$ cat config.mk
export PLATFORM = asap7
export DESIGN_NAME = uart_column_scheduler
export DESIGN_NICKNAME = d
export VERILOG_FILES = /design/src/rtl/uart_column_scheduler.sv
export SDC_FILE = /design/constraint.sdc
export NUM_CORES = 1
export LEC_CHECK = 0
export ABC_AREA = 0
export BUFFER_PORTS_ARGS = -buffer_cell BUFx2_ASAP7_75t_R
export CORE_AREA = 1 1 29.6 29.8
export CORNER = TC
export CTS_BUF_LIST = BUFx16f_ASAP7_75t_R
export DETAILED_ROUTE_END_ITERATION = 6
export DIE_AREA = 0 0 30.6 30.8
export PLACE_DENSITY = 0.53
export SYNTH_ARGS = -nofsm -noshare
export SYNTH_HDL_FRONTEND = slang
export SYNTH_SLANG_ARGS = --single-unit
$ cat constraint.sdc
# times in ps, capacitances in fF
create_clock -name uart_column_scheduler_clock -period 335 [get_ports uart_column_scheduler_clock]
set_input_delay 50.25 -clock uart_column_scheduler_clock [delete_from_list [all_inputs] [get_ports uart_column_scheduler_clock]]
set_output_delay 50.25 -clock uart_column_scheduler_clock [all_outputs]
set_load 0.5 [all_outputs]
$ cat src/rtl/uart_column_scheduler.sv
// Round-robin scheduler that shares one UART column transmitter between two
// matrix producers, snapshotting the winner and stepping through its columns.
module uart_column_scheduler #(
  parameter int CYCLES_PER_COLUMN = 88,
  parameter int GAP_CYCLES        = 4,
  parameter int NUM_COLUMNS       = 4
) (
  input  logic                uart_column_scheduler_clock,
  input  logic                uart_column_scheduler_reset_active_low,
  input  logic                req_0,
  input  logic                req_1,
  input  logic [127:0]        btint_a_0,
  input  logic [127:0]        btint_a_1,
  input  logic [127:0]        btint_b_0,
  input  logic [127:0]        btint_b_1,
  input  logic [31:0]         overflow_0,
  input  logic [31:0]         overflow_1,
  output logic                grant_0,
  output logic                grant_1,
  output logic                done_0,
  output logic                done_1,
  output logic                busy,
  output logic                transmitter_reset_active_low,
  output logic [127:0]        transmitter_input_btint_a,
  output logic [127:0]        transmitter_input_btint_b,
  output logic [31:0]         transmitter_input_overflow,
  output logic signed [31:0]  transmitter_column
);

  localparam int CNT_W = (CYCLES_PER_COLUMN > 2) ? $clog2(CYCLES_PER_COLUMN) : 1;
  localparam int COL_W = (NUM_COLUMNS > 2) ? $clog2(NUM_COLUMNS) : 1;
  localparam int GAP_W = (GAP_CYCLES > 2) ? $clog2(GAP_CYCLES) : 1;
  localparam logic [CNT_W-1:0] CNT_LAST = CNT_W'(CYCLES_PER_COLUMN - 1);
  localparam logic [COL_W-1:0] COL_LAST = COL_W'(NUM_COLUMNS - 1);
  localparam logic [GAP_W-1:0] GAP_LAST = GAP_W'(GAP_CYCLES - 1);

  typedef enum logic [1:0] {IDLE, SEND, DONE, GAP} state_t;

  state_t             state_q;
  logic [CNT_W-1:0]   cnt_q;
  logic [COL_W-1:0]   col_q;
  logic [GAP_W-1:0]   gap_q;
  logic               owner_q;
  logic               rr_favour_q;
  logic               pick_1;

  // On a tie the favoured requester wins; otherwise whichever is asking.
  always_comb begin
    pick_1 = req_1;
    if (req_0 && req_1) pick_1 = rr_favour_q;
  end

  assign transmitter_column = signed'({{(32-COL_W){1'b0}}, col_q});

  always_ff @(posedge uart_column_scheduler_clock or negedge uart_column_scheduler_reset_active_low) begin
    if (!uart_column_scheduler_reset_active_low) begin
      state_q                      <= IDLE;
      cnt_q                        <= '0;
      col_q                        <= '0;
      gap_q                        <= '0;
      owner_q                      <= 1'b0;
      rr_favour_q                  <= 1'b0;
      grant_0                      <= 1'b0;
      grant_1                      <= 1'b0;
      done_0                       <= 1'b0;
      done_1                       <= 1'b0;
      busy                         <= 1'b0;
      transmitter_reset_active_low <= 1'b0;
      transmitter_input_btint_a    <= '0;
      transmitter_input_btint_b    <= '0;
      transmitter_input_overflow   <= '0;
    end else begin
      grant_0 <= 1'b0;
      grant_1 <= 1'b0;
      done_0  <= 1'b0;
      done_1  <= 1'b0;
      case (state_q)
        IDLE: begin
          if (req_0 || req_1) begin
            transmitter_input_btint_a    <= pick_1 ? btint_a_1  : btint_a_0;
            transmitter_input_btint_b    <= pick_1 ? btint_b_1  : btint_b_0;
            transmitter_input_overflow   <= pick_1 ? overflow_1 : overflow_0;
            grant_0                      <= ~pick_1;
            grant_1                      <= pick_1;
            owner_q                      <= pick_1;
            cnt_q                        <= '0;
            col_q                        <= '0;
            transmitter_reset_active_low <= 1'b1;
            busy                         <= 1'b1;
            state_q                      <= SEND;
          end
        end
        SEND: begin
          if (cnt_q == CNT_LAST) begin
            cnt_q <= '0;
            if (col_q == COL_LAST) begin
              done_0                       <= ~owner_q;
              done_1                       <= owner_q;
              transmitter_reset_active_low <= 1'b0;
              col_q                        <= '0;
              state_q                      <= DONE;
            end else begin
              col_q <= col_q + COL_W'(1);
            end
          end else begin
            cnt_q <= cnt_q + CNT_W'(1);
          end
        end
        DONE: begin
          rr_favour_q <= ~owner_q;
          gap_q       <= '0;
          state_q     <= GAP;
        end
        GAP: begin
          if (gap_q == GAP_LAST) begin
            busy    <= 1'b0;
            state_q <= IDLE;
          end else begin
            gap_q <= gap_q + GAP_W'(1);
          end
        end
        default: state_q <= IDLE;
      endcase
    end
  end

endmodule

-- Yosys cells after proc, flatten, opt, wreduce, memory -nomap -nowiden
Cells that the tools add are included.
- $add $sub $neg: 3
- equal/unequal tests: 11
- muxes and demuxes: 34
- bitwise gates (word level): 2
- reductions and logical operators: 13
- operators by type and width (kind ; number):
    $mux 128 ; 2
    $mux 32 ; 1
    $mux 2 ; 8
    $mux 1 ; 15
    $mux 7 ; 2
    $pmux 7 s2 ; 1
    $ne 2x2->1 const B ; 5
    $eq 2x2->1 const B ; 4
    $pmux 2 s2 ; 2
    $pmux 2 s4 ; 1
    $reduce_and 4->1 ; 2
    $add 7x1->7 const B ; 1
    $eq 7x7->1 const B ; 1
    $reduce_and 2->1 ; 3
    $reduce_and 3->1 ; 2
    $reduce_bool 2->1 ; 3
    $add 2x1->2 const B ; 2
    $pmux 1 s2 ; 2
    $eq 2x1->1 const B ; 1
    $logic_not 2->1 ; 1
    $not 1->1 ; 2
    $logic_and 1x1->1 ; 1
    $logic_or 1x1->1 ; 1
- flip-flop bits (word level): 309
- input bits: 580
- output and inout port bits: 326
- word-level logic and storage cells: 78

-- Logic depth before layout (Yosys ltp)
Gate-level depths: netlist of run 1.
- depth after elaboration: 5
- mapped depth: 7
- gate-level depth less buffers: 4

-- Least setup slack after synthesis of run 1
Ideal clock, no wire load.
- path kind: flip-flop to flip-flop
- start: register cnt_q[0]
- end: register done_0
- library setup time: 19.2 ps
- arrival: 244.4 ps
- path slack: 71.4 ps
- stages on the path, launching flop included: 7
- buffers on the path: 2
- period minus slack after synthesis: 263.6 ps
- path through: DFFASRHQNx1 BUFx6f OR3x1 OR5x1 BUFx6f OR5x1 INVx1
- word-level cells in the longest chain between the ends: 3
- RTL lines (what ; RTL line ; RTL):
    start: declaration ; 40 ; logic [CNT_W-1:0] cnt_q;
    start signal: assignment ; 106 ; cnt_q <= cnt_q + CNT_W'(1);
    $eq 7x7->1 ; 94 ; if (cnt_q == CNT_LAST) begin
    $mux 1 ; 94 ;
    $mux 1 ; 77 ; case (state_q)
    end signal: assignment ; 97 ; done_0 <= ~owner_q;
    end: declaration ; 20 ; output logic done_0,
Every way passes these cells.
A chain may end at the register's enable or synchronous reset.

-- Worst setup path in the final report of run 1
- start: register state_q[0]
- end: register transmitter_input_btint_b[21]
- word-level cells in the longest chain between the ends: 2
- RTL lines (what ; RTL line ; RTL):
    start: declaration ; 39 ; state_t state_q;
    start signal: assignment ; 57 ; state_q <= IDLE;
    start signal: assignment ; 90 ; state_q <= SEND;
    start signal: assignment ; 101 ; state_q <= DONE;
    $logic_not 2->1 ; 77 ;
    $reduce_and 2->1 (no line) ; - ;
    end signal: assignment ; 81 ; transmitter_input_btint_b <= pick_1 ? btint_b_1 : btint_b_0;
    end: declaration ; 25 ; output logic [127:0] transmitter_input_btint_b,
Every way passes these cells.

==> parameters.txt, run 1 <==
Parameter                              Value

Floorplan
  Total die area    942 sq um
  Floorplan core area    ~820 sq um
  Num rows    about 110
  Starting density of the core    0.278
  Count of pins on the block boundary    ~900
  Chip Width    slightly above 30 microns
  Vert. Die Dim    between 30 and 40 microns

Global routing
  Global-route wire length before repair    around 12000 microns
  Maximum number of pins on one net before global-route repair    between 70 and 80
  Number of global-route vias before repair    approximately 21000
  Overflow after GRT    0
  GRT Overall Usage    0.104

Timing
  Final hold slack    6.58 ps
  Setup repair after global routing missed its margin    true
  Fin. max-slew vios    0
  Finish-stage setup viols    0
  Final Hold Violating Endpoints    0
  Relative slew margins    0.484
  Slew at the pin closest to its max-slew limit    ~160 ps
  Tcrit/Tclk final    0.969
  Post-route setup TNS    0 ps
  Worst clock skew    between 8 and 9 ps
  Post-route minimum period    roughly 320 ps
  Max Clk Rate    just over 3000 MHz

Power and ir drop
  Leak    between 0.2 and 0.25 uW
  Ratio of total power to cell area    12100 nW/um^2
  Worst-case vdd ir drop    0.00387 V

Route
  Post-route ant nets    0
  Detailed Routing Iterations Pass 1    5
  Wirelength, routed    about 8500 microns
  Count of unresolved DRC violations after routing    0
  Final routed wire length divided by cell count    ~2.5 microns
  Drt initial violations    826
  Vias per cell    6.49
  Number of vias in the routed layout    approximately 22000

Setup path
  Setup crit start kind    flop
  Cell family contributing the most delay on the critical path    simple AND/OR/NAND/NOR gates
  Largest stage delay, worst path    63 ps
  Required time at the endpoint of the critical path    390 ps
  Worst path arrival time    ~380 ps
  Critical Path Fanout Max    71
  Buf+Inv Stages, Crit Path    2
  Ordered list of cells on the worst path    AND2x6 > AND2x2 > AND2x4 > BUFx10 > AO221x1 > BUFx2
  Worst reg2reg setup slack    between 10 and 15 ps
  Kind of capture point of the worst setup path    flop
  Worst Path Class, Setup    flop to flop
  FF-to-FF path depth    6
  Critical Path Slowest Stage Cell    DFFASRHQNx1_ASAP7_75t_R
  Number of stages on the worst setup path    6

Clock network
  # Post-CTS Setup Buffers    0
  Max Buffers Root-to-Sink    3
  CTS H-Tree Depth    1
  TritonCTS clock tree    built
  Root buffer cell    BUFx16f_ASAP7_75t_R
  Number of buffers created by CTS    20
  Source-to-sink clock delay at the later pin of the worst-skew pair    approximately 76 ps
  Clock slew at reported path FFs    15 ps
  TritonCTS Sinks    309

Min path
  Min-Delay Path Class    primary input to flop
  Worst hold path cell count    2

Synth
  Synth warnings    1
  Post-Syn Instances    1499
  Post-synthesis instance area    228 sq um
  Flops & latches, synth    about 310
  Count of cell types in the netlist    27
  Seq/Total Area, Yosys    0.515
  Avg Cell Area, Syn    0.152 sq um

Cells and area
  Antenna cells    0
  Fraction of final layout cells with drive strength greater than 1    0.587
  Number of nets at the end of the flow    3702
  Synth-to-layout area growth    54.6%

Placement
  Input/output buffers    between 800 and 900
  Post-DP HPWL    6470 microns
  Final RePlAce weighted congestion    0.639

Run status
  Result of the run    complete, no violations

Run
  # Max-Cap Violations    0
-- cells by family after synthesis --
kind of cell	Yosys count	synth area share
buffers and inverters	447	0.105
and+or+nand+nor	373	0.145
AOI/OAI and AO/OA	368	0.234
DFF	309	0.515
other	2	0.000384
-- power breakdown --
group / total, uW / switching [uW] / internal (uW)
Sequential: 1520 / 103 / 1410
Clock: 856 / 411 / 445
Combinational: 1890 / 719 / 1170
Total: 4260 / 1230 / 3030
-- synthesized netlist by cell type (all sizes together) --
master / instances / area (sq um)
DFFASRHQN: 309 / 117
AO22: 1 / 0.131
NOR2: 2 / 0.175
NOR3: 2 / 0.321
OR4: 5 / 0.510
OA221: 1 / 0.233
OA31: 50 / 10.9
TIEHI: 1 / 0.0437
AO221: 238 / 34.7
AND3: 3 / 0.262
OR2: 2 / 0.175
AOI21: 2 / 0.233
OA21: 6 / 0.612
AOI211: 2 / 0.350
BUF: 139 / 10.4
NAND2: 6 / 0.525
OR5: 3 / 0.350
AND2: 344 / 30.2
OA211: 3 / 0.350
INV: 308 / 13.5
AO21: 61 / 5.34
OAI21: 4 / 0.467
TIELO: 1 / 0.0437
OR3: 6 / 0.525
-- registers in the layout, summed over array words and instances (netlist names) --
register	count
busy	1
cnt_q	7
col_q	2
done_0	1
done_1	1
gap_q	2
grant_0	1
grant_1	1
owner_q	1
rr_favour_q	1
state_q	2
transmitter_input_btint_a	128
transmitter_input_btint_b	128
transmitter_input_overflow	32
transmitter_reset_active_low	1
-- worst reg2reg max path, stage by stage (launching register included) --
cell and delay (ps):
DFFASRHQNx1_ASAP7_75t_R 63, AND2x6_ASAP7_75t_R 39, AND2x2_ASAP7_75t_R 30, AND2x4_ASAP7_75t_R 35
BUFx10_ASAP7_75t_R 44, AO221x1_ASAP7_75t_R 74, BUFx2_ASAP7_75t_R 19
-- stage by stage --
step | total power, uW | worst slack (ps) | cells | util | cell area [sq um]
after floorplan | 2470 | 71.4 | 1836 | - | 242
after global placement | 3100 | 35.6 | 2881 | 0.377 | 308
after detailed placement | 3100 | 32.7 | 2881 | 0.377 | 308
after CTS | 4270 | 8.51 | 3398 | 0.430 | 352
after global routing | 4410 | 1.98 | 3400 | 0.430 | 352
final | 4260 | 10.4 | 3400 | 0.430 | 352
-- repair_timing --
item / in CTS / in global routing
endpoints found under the hold margin: 290 / 2
gates resized for setup: 0 / 4
setup endpoints to repair: 0 / 52
hold buffers: 483 / 2
-- per-layer routing --
metal | GRT usage | vias up | wire length [microns]
M7 | 0 | - | 0
M6 | 0 | 0 | 7
M5 | 0.0461 | 4 | 664
M4 | 0.0526 | 584 | 1400
M3 | 0.196 | 2084 | 3700
M2 | 0.222 | 11501 | 2760
M1 | - | 7897 | -
-- worst paths after layout --
check / startpoint / to
hold reg to reg: owner_q / done_1
setup / recovery: state_q[0] / transmitter_input_btint_b[21]
setup reg to reg: state_q[0] / transmitter_input_btint_b[21]
max in group asynchronous: uart_column_scheduler_reset_active_low / rr_favour_q
hold / removal: btint_b_1[4] / transmitter_input_btint_b[4]
min in group asynchronous: uart_column_scheduler_reset_active_low / transmitter_input_btint_a[20]
-- layout by cell type (no fill, tap or decap) --
cell type / n
BUFx2_ASAP7_75t_R: 1359
AND2x2_ASAP7_75t_R: 341
INVx1_ASAP7_75t_R: 311
DFFASRHQNx1_ASAP7_75t_R: 309
TIEHIx1_ASAP7_75t_R: 309
AO221x1_ASAP7_75t_R: 238
AO21x1_ASAP7_75t_R: 61
OA31x2_ASAP7_75t_R: 50
TIELOx1_ASAP7_75t_R: 30
BUFx3_ASAP7_75t_R: 25
BUFx16f_ASAP7_75t_R: 21
BUFx6f_ASAP7_75t_R: 13
NAND2x1_ASAP7_75t_R: 6
OR3x1_ASAP7_75t_R: 6
OA21x2_ASAP7_75t_R: 6
OR4x1_ASAP7_75t_R: 5
INVx2_ASAP7_75t_R: 5
OAI21x1_ASAP7_75t_R: 4
BUFx10_ASAP7_75t_R: 4
OR5x1_ASAP7_75t_R: 3
AND3x1_ASAP7_75t_R: 3
OA211x2_ASAP7_75t_R: 3
INVx3_ASAP7_75t_R: 3
AOI21x1_ASAP7_75t_R: 2
OR2x2_ASAP7_75t_R: 2
AND2x4_ASAP7_75t_R: 2
NOR2x1_ASAP7_75t_R: 2
NOR3x1_ASAP7_75t_R: 2
AOI211x1_ASAP7_75t_R: 2
AND2x6_ASAP7_75t_R: 1
AO22x1_ASAP7_75t_R: 1
OA221x2_ASAP7_75t_R: 1
CKINVDCx6p67_ASAP7_75t_R: 1
INVx5_ASAP7_75t_R: 1
BUFx8_ASAP7_75t_R: 1
BUFx4f_ASAP7_75t_R: 1
-- layout make-up --
class	count	area, sq um
clock buffer	21	6.74
tie	339	14.8
clock inverter	13	1.09
tap	266	7.76
multi-input combinational	741	86.5
timing repair buffer	1403	104
sequential	309	117
fill	4180	466
inverter	308	13.5
Note: power is estimated with default switching activity, not from simulation.
==> run 2, diff against run 1 <==
- CORE_AREA: 1 1 29.6 29.8 -> 1 1 30.1 30.3
- DIE_AREA: 0 0 30.6 30.8 -> 0 0 31.1 31.3
- PLACE_DENSITY: 0.53 -> 0.52
- TNS_END_PERCENT: unset -> 30
- clock period: 335 -> 400 ps (I/O delays scaled with it)
==> parameters.txt, run 2 (synthesized netlist as in run 1, its figures left out) <==
Parameter                              Value

Run status
  Result of the run    complete, no violations

Power and ir drop
  Combinational share of power    0.417
  Share of power burned in registers    0.370
  Clock power share    0.212
  Ratio of total power to cell area    10300 nW/um^2
  Power dissipated by switching net loads    around 1000 uW
  Leak    around 0.23 uW
  Worst-case vdd ir drop    about 0.0033 V
  Share of total power consumed by net switching    0.292
  P_int    around 2400 uW

Global routing
  GRT Overall Usage    0.0967
  Overflow after GRT    0
  Number of global-route vias before repair    19686
  M4 Resource Use GR    0.0509
  M3 capacity usage during global routing    0.176
  Most Used Layer, Global Route    M2
  Global-route wire length before repair    11800 microns
  GR M2 Demand/Resource    0.204
  Maximum number of pins on one net before global-route repair    80

Route
  Wirelength, routed    between 8000 and 9000 microns
  Detailed Routing Iterations Pass 1    5
  Drt initial violations    roughly 750
  Vias per cell    between 6 and 7
  Final routed wire length divided by cell count    between 2 and 3 microns
  Count of unresolved DRC violations after routing    0
  Post-route ant nets    0
  Number of vias in the routed layout    20835

Setup path
  Critical Path Fanout Max    between 50 and 60
  Worst Path Class, Setup    flop to flop
  Kind of capture point of the worst setup path    flop
  Worst path arrival time    around 440 ps
  Setup crit start kind    flop
  Required time at the endpoint of the critical path    456 ps

Timing
  Fin. max-slew vios    0
  Slew at the pin closest to its max-slew limit    approximately 170 ps
  Relative slew margins    0.458
  Setup repair after global routing missed its margin    false
  Final Hold Violating Endpoints    0
  Post-route minimum period    384 ps
  Finish-stage setup viols    0
  Max Clk Rate    between 2000 and 3000 MHz
  Post-route setup TNS    0 ps
  Tcrit/Tclk final    0.959
  Worst clock skew    roughly 9.2 ps
  Final hold slack    7.94 ps

Floorplan
  Count of pins on the block boundary    roughly 910
  Floorplan core area    847 sq um
  Total die area    roughly 970 sq um
  Num rows    between 100 and 150
  Chip Width    around 31 microns
  Vert. Die Dim    between 30 and 40 microns
  Starting density of the core    0.269

Clock network
  Total of cells resized after clock tree synthesis    0
  TritonCTS Sinks    309
  # Post-CTS Setup Buffers    0
  Max Buffers Root-to-Sink    3
  Source-to-sink clock delay at the later pin of the worst-skew pair    approximately 77 ps
  Number of buffers created by CTS    20
  CTS H-Tree Depth    1
  Clock slew at reported path FFs    around 18 ps
  TritonCTS clock tree    built
  Root buffer cell    BUFx16f_ASAP7_75t_R

Placement
  Final RePlAce weighted congestion    0.599
  Input/output buffers    slightly below 900
  Placed inst area    around 300 sq um
  Post-DP HPWL    roughly 6400 microns

Cells and area
  Most frequent cells in the layout    BUFx2_ASAP7_75t_R (1138), AND2x2_ASAP7_75t_R (342), INVx1_ASAP7_75t_R (311), DFFASRHQNx1_ASAP7_75t_R (309), TIEHIx1_ASAP7_75t_R (309)
  Commonest non-fill, non-tap cell in the layout    BUFx2_ASAP7_75t_R
  Synth-to-layout area growth    47.3%
  Antenna cells    0
  Top flop regs    transmitter_input_btint_a (128), transmitter_input_btint_b (128), transmitter_input_overflow (32)
  Number of nets at the end of the flow    3474
  Fraction of final layout cells with drive strength greater than 1    0.555
  Final instance area    around 340 sq um
  Count of filler cells inserted in the layout    approximately 4200

Min path
  Min-Delay Path Class    primary input to flop

Run
  # Max-Cap Violations    0
## run 2: cell count changes in the layout (fill, tap and decap cells not counted), sizes merged
cell	change
BUF	-228
INV	+2
## run 2: routing by layer
| layer | share of wire | wire length [microns] |
|---|---|---|
| M7 | 0 | 0 |
| M2 | 0.33 | 2700 |
| M4 | 0.15 | 1270 |
| M5 | 0.099 | 819 |
| M6 | 0.00085 | 7 |
| M3 | 0.42 | 3460 |
## run 2: path summary, 6_finish.rpt
path	end	start	cells past startpoint	slack (ps)
worst min register to register	done_1	owner_q	2	66
worst min-delay path	transmitter_input_btint_a[42]	btint_a_1[42]	2	8
max in group asynchronous	transmitter_input_btint_b[18]	uart_column_scheduler_reset_active_low	3	238
worst max register to register	transmitter_input_btint_a[105]	state_q[0]	7	16
min in group asynchronous	transmitter_input_btint_a[14]	uart_column_scheduler_reset_active_low	2	10
worst max-delay path	transmitter_input_btint_a[105]	state_q[0]	7	16
## run 2: repair_timing
action,4_1_cts,5_1_grt
hold buffers,264,0
endpoints found under the setup margin,0,0
hold endpoints to repair,202,0
## run 2: area by class of cell
cell class                 instances  area (sq um)  area share
clock buffer                      21          6.74      0.0201
tap                              271          7.90      0.0236
tie                              339          14.8      0.0443
multi-input combinational        741          86.4       0.258
sequential                       309           117       0.350
clock inverter                    15          1.30     0.00387
inverter                         308          13.5      0.0402
timing repair buffer            1175          87.3       0.260
## run 2: per-stage QoR
stage	total power (uW)	setup WS (ps)	util	std cells
after floorplan	2070	136	-	1836
after global placement	2590	68.6	0.363	2879
after detailed placement	2600	64.6	0.363	2879
after CTS	3460	43.4	0.395	3179
after global routing	3570	10.5	0.395	3179
final	3440	16.4	0.395	3179
## run 2: power by group through the flow
stage / sequential, uW / combinational, uW / clock, uW
2_1_floorplan: 1280 / 792 / 0
3_3_place_gp: 1290 / 1300 / 0
3_5_place_dp: 1290 / 1300 / 0
4_1_cts: 1270 / 1440 / 744
5_1_grt: 1280 / 1510 / 770
6_report: 1270 / 1430 / 729
## run 2: worst max-delay path, cell delays in order (launching register included)
cell                     delay, ps
DFFASRHQNx1_ASAP7_75t_R         80
AND2x4_ASAP7_75t_R              44
NAND2x1_ASAP7_75t_R             30
BUFx6f_ASAP7_75t_R              33
BUFx6f_ASAP7_75t_R              30
AND2x2_ASAP7_75t_R              43
AO221x1_ASAP7_75t_R             21
BUFx2_ASAP7_75t_R               19
==> run 3, diff against run 2 <==
- PLACE_DENSITY: 0.52 -> 0.59
==> parameters.txt, run 3 (synthesized netlist as in run 1, its figures left out) <==
Parameter                              Value

Clock network
  Max Buffers Root-to-Sink    3
  Number of buffers created by CTS    20
  Clock slew at reported path FFs    16 ps
  CTS H-Tree Depth    1
  TritonCTS Sinks    just over 300
  TritonCTS clock tree    built
  Total of cells resized after clock tree synthesis    0
  Root buffer cell    BUFx16f_ASAP7_75t_R
  Source-to-sink clock delay at the later pin of the worst-skew pair    about 78 ps

Timing
  Finish-stage setup viols    0
  Final hold slack    just under 6 ps
  Setup repair after global routing missed its margin    false
  Relative slew margins    0.464
  Post-route minimum period    between 300 and 400 ps
  Final Hold Violating Endpoints    0
  Post-route setup TNS    0 ps
  Max Clk Rate    about 2900 MHz
  Tcrit/Tclk final    0.872
  Worst clock skew    8.94 ps
  Slew at the pin closest to its max-slew limit    172 ps
  Fin. max-slew vios    0

Run status
  Result of the run    complete, no violations

Route
  Count of unresolved DRC violations after routing    0
  Number of vias in the routed layout    about 21000
  M4 routed WL    between 1000 and 1500 microns
  Wire length on M2    around 2700 microns
  Total M3 wirelength after detailed routing    between 3000 and 4000 microns
  Post-route ant nets    0
  Detailed Routing Iterations Pass 1    6
  Final routed wire length divided by cell count    2.57 microns
  Vias per cell    6.57
  Wirelength, routed    around 8200 microns
  Drt initial violations    approximately 810

Cells and area
  Count of filler cells inserted in the layout    4187
  Top flop regs    transmitter_input_btint_a (128), transmitter_input_btint_b (128), transmitter_input_overflow (32)
  Final non-filler cell total    between 3000 and 4000
  Area of the multi-input gates    between 80 and 90 sq um
  Number of nets at the end of the flow    between 3000 and 4000
  Most frequent cells in the layout    BUFx2_ASAP7_75t_R (1143), AND2x2_ASAP7_75t_R (342), INVx1_ASAP7_75t_R (311), DFFASRHQNx1_ASAP7_75t_R (309), TIEHIx1_ASAP7_75t_R (309)
  Commonest non-fill, non-tap cell in the layout    BUFx2_ASAP7_75t_R
  Antenna cells    0
  Synth-to-layout area growth    47.4%
  Area occupied by registers    between 100 and 150 sq um
  Post-Route Utilization    0.396
  Fraction of final layout cells with drive strength greater than 1    0.556

Min path
  Startpoint of the tightest hold check path    btint_b_0[0]
  Terminating pin of the worst hold path    transmitter_input_btint_b[0]
  Worst hold path cell count    2
  Min-Delay Path Class    primary input to flop

Run
  # Max-Cap Violations    0

Setup path
  Kind of capture point of the worst setup path    flop
  Largest stage delay, worst path    79 ps
  Worst Path Class, Setup    flop to flop
  Critical Path Fanout Max    36
  Cell family contributing the most delay on the critical path    simple AND/OR/NAND/NOR gates
  Critical Path Slowest Stage Cell    DFFASRHQNx1_ASAP7_75t_R
  Required time at the endpoint of the critical path    about 460 ps
  Reg-to-reg critical path endpoint    transmitter_input_btint_a[126]
  Reg-to-reg critical path startpoint    state_q[0]
  Launch point of the worst path    state_q[0]
  Setup crit start kind    flop
  Ordered list of cells on the worst path    AND2x4 > NAND2x1 > BUFx6f > BUFx3 > AND2x2 > AO221x1 > BUFx2
  Worst reg2reg setup slack    51 ps
  FF-to-FF path depth    7
  Worst path arrival time    about 410 ps
  Buf+Inv Stages, Crit Path    3

Floorplan
  Floorplan core area    847 sq um
  Vert. Die Dim    31.3 microns
  Total die area    ~970 sq um
  Count of pins on the block boundary    906
  Num rows    around 110
  Starting density of the core    0.269
  Chip Width    around 31 microns

Global routing
  Maximum number of pins on one net before global-route repair    100
  Overflow after GRT    0
  GRT Overall Usage    0.0952
  Global-route wire length before repair    about 12000 microns
  Number of global-route vias before repair    19145

Placement
  Post-DP HPWL    6200 microns
  Input/output buffers    about 880
  Cells after DPL    around 2900
  Final RePlAce weighted congestion    between 0.6 and 0.7

Power and ir drop
  Worst-case vdd ir drop    roughly 0.0035 V
  Power after layout    around 3400 uW
  Ratio of total power to cell area    a little over 10000 nW/um^2
  Leak    about 0.23 uW
[run 3: report_power, final]
| part | total, uW | internal, uW | switching, uW |
|---|---|---|---|
| clock | 727 | 373 | 354 |
| combinational | 1430 | 873 | 556 |
| sequential | 1270 | 1180 | 88.8 |
[run 3: per-layer routing]
| layer | part of all wire | track usage |
|---|---|---|
| M2 | 0.33 | 0.205 |
| M3 | 0.41 | 0.170 |
| M4 | 0.17 | 0.0551 |
| M5 | 0.088 | 0.0440 |
| M6 | 0.00012 | 0 |
| M7 | 0 | 0 |
[run 3: worst register-to-register path, stage by stage (launching register included)]
cell,delay [ps]
DFFASRHQNx1_ASAP7_75t_R,79
AND2x4_ASAP7_75t_R,45
NAND2x1_ASAP7_75t_R,31
BUFx6f_ASAP7_75t_R,32
BUFx3_ASAP7_75t_R,55
AND2x2_ASAP7_75t_R,49
AO221x1_ASAP7_75t_R,20
BUFx2_ASAP7_75t_R,18
[run 3: worst max-delay path by stage]
stage,cells past startpoint,slack (ps),end
after detailed placement,5,72,transmitter_input_btint_b[112]
after global placement,5,74,transmitter_input_btint_b[12]
after floorplan,6,136,done_0
after global routing,7,37,transmitter_input_btint_b[28]
final,7,51,transmitter_input_btint_a[126]
after CTS,7,50,transmitter_input_overflow[24]
[run 3: cell type report]
| type | count | share of cell area |
|---|---|---|
| Clock buffer | 21 | 0.0201 |
| Clock inverter | 15 | 0.00361 |
| Inverter | 308 | 0.0402 |
| Multi-Input combinational cell | 741 | 0.258 |
| Sequential cell | 309 | 0.349 |
| Tap cell | 271 | 0.0236 |
| Tie cell | 339 | 0.0442 |
| Timing Repair Buffer | 1180 | 0.261 |
[run 3: repair_timing]
| item | in CTS | in global routing |
|---|---|---|
| setup buffers | 0 | 0 |
| hold endpoints to repair | 146 | 14 |
| endpoints found under the setup margin | 0 | 0 |
| hold buffers | 254 | 15 |
[run 3: metrics by stage]
stage,area [sq um],setup WS [ps]
5_1_grt,335,37.2
2_1_floorplan,242,136
6_report,335,51.2
3_5_place_dp,308,71.7
3_3_place_gp,308,74.0
4_1_cts,334,50.2
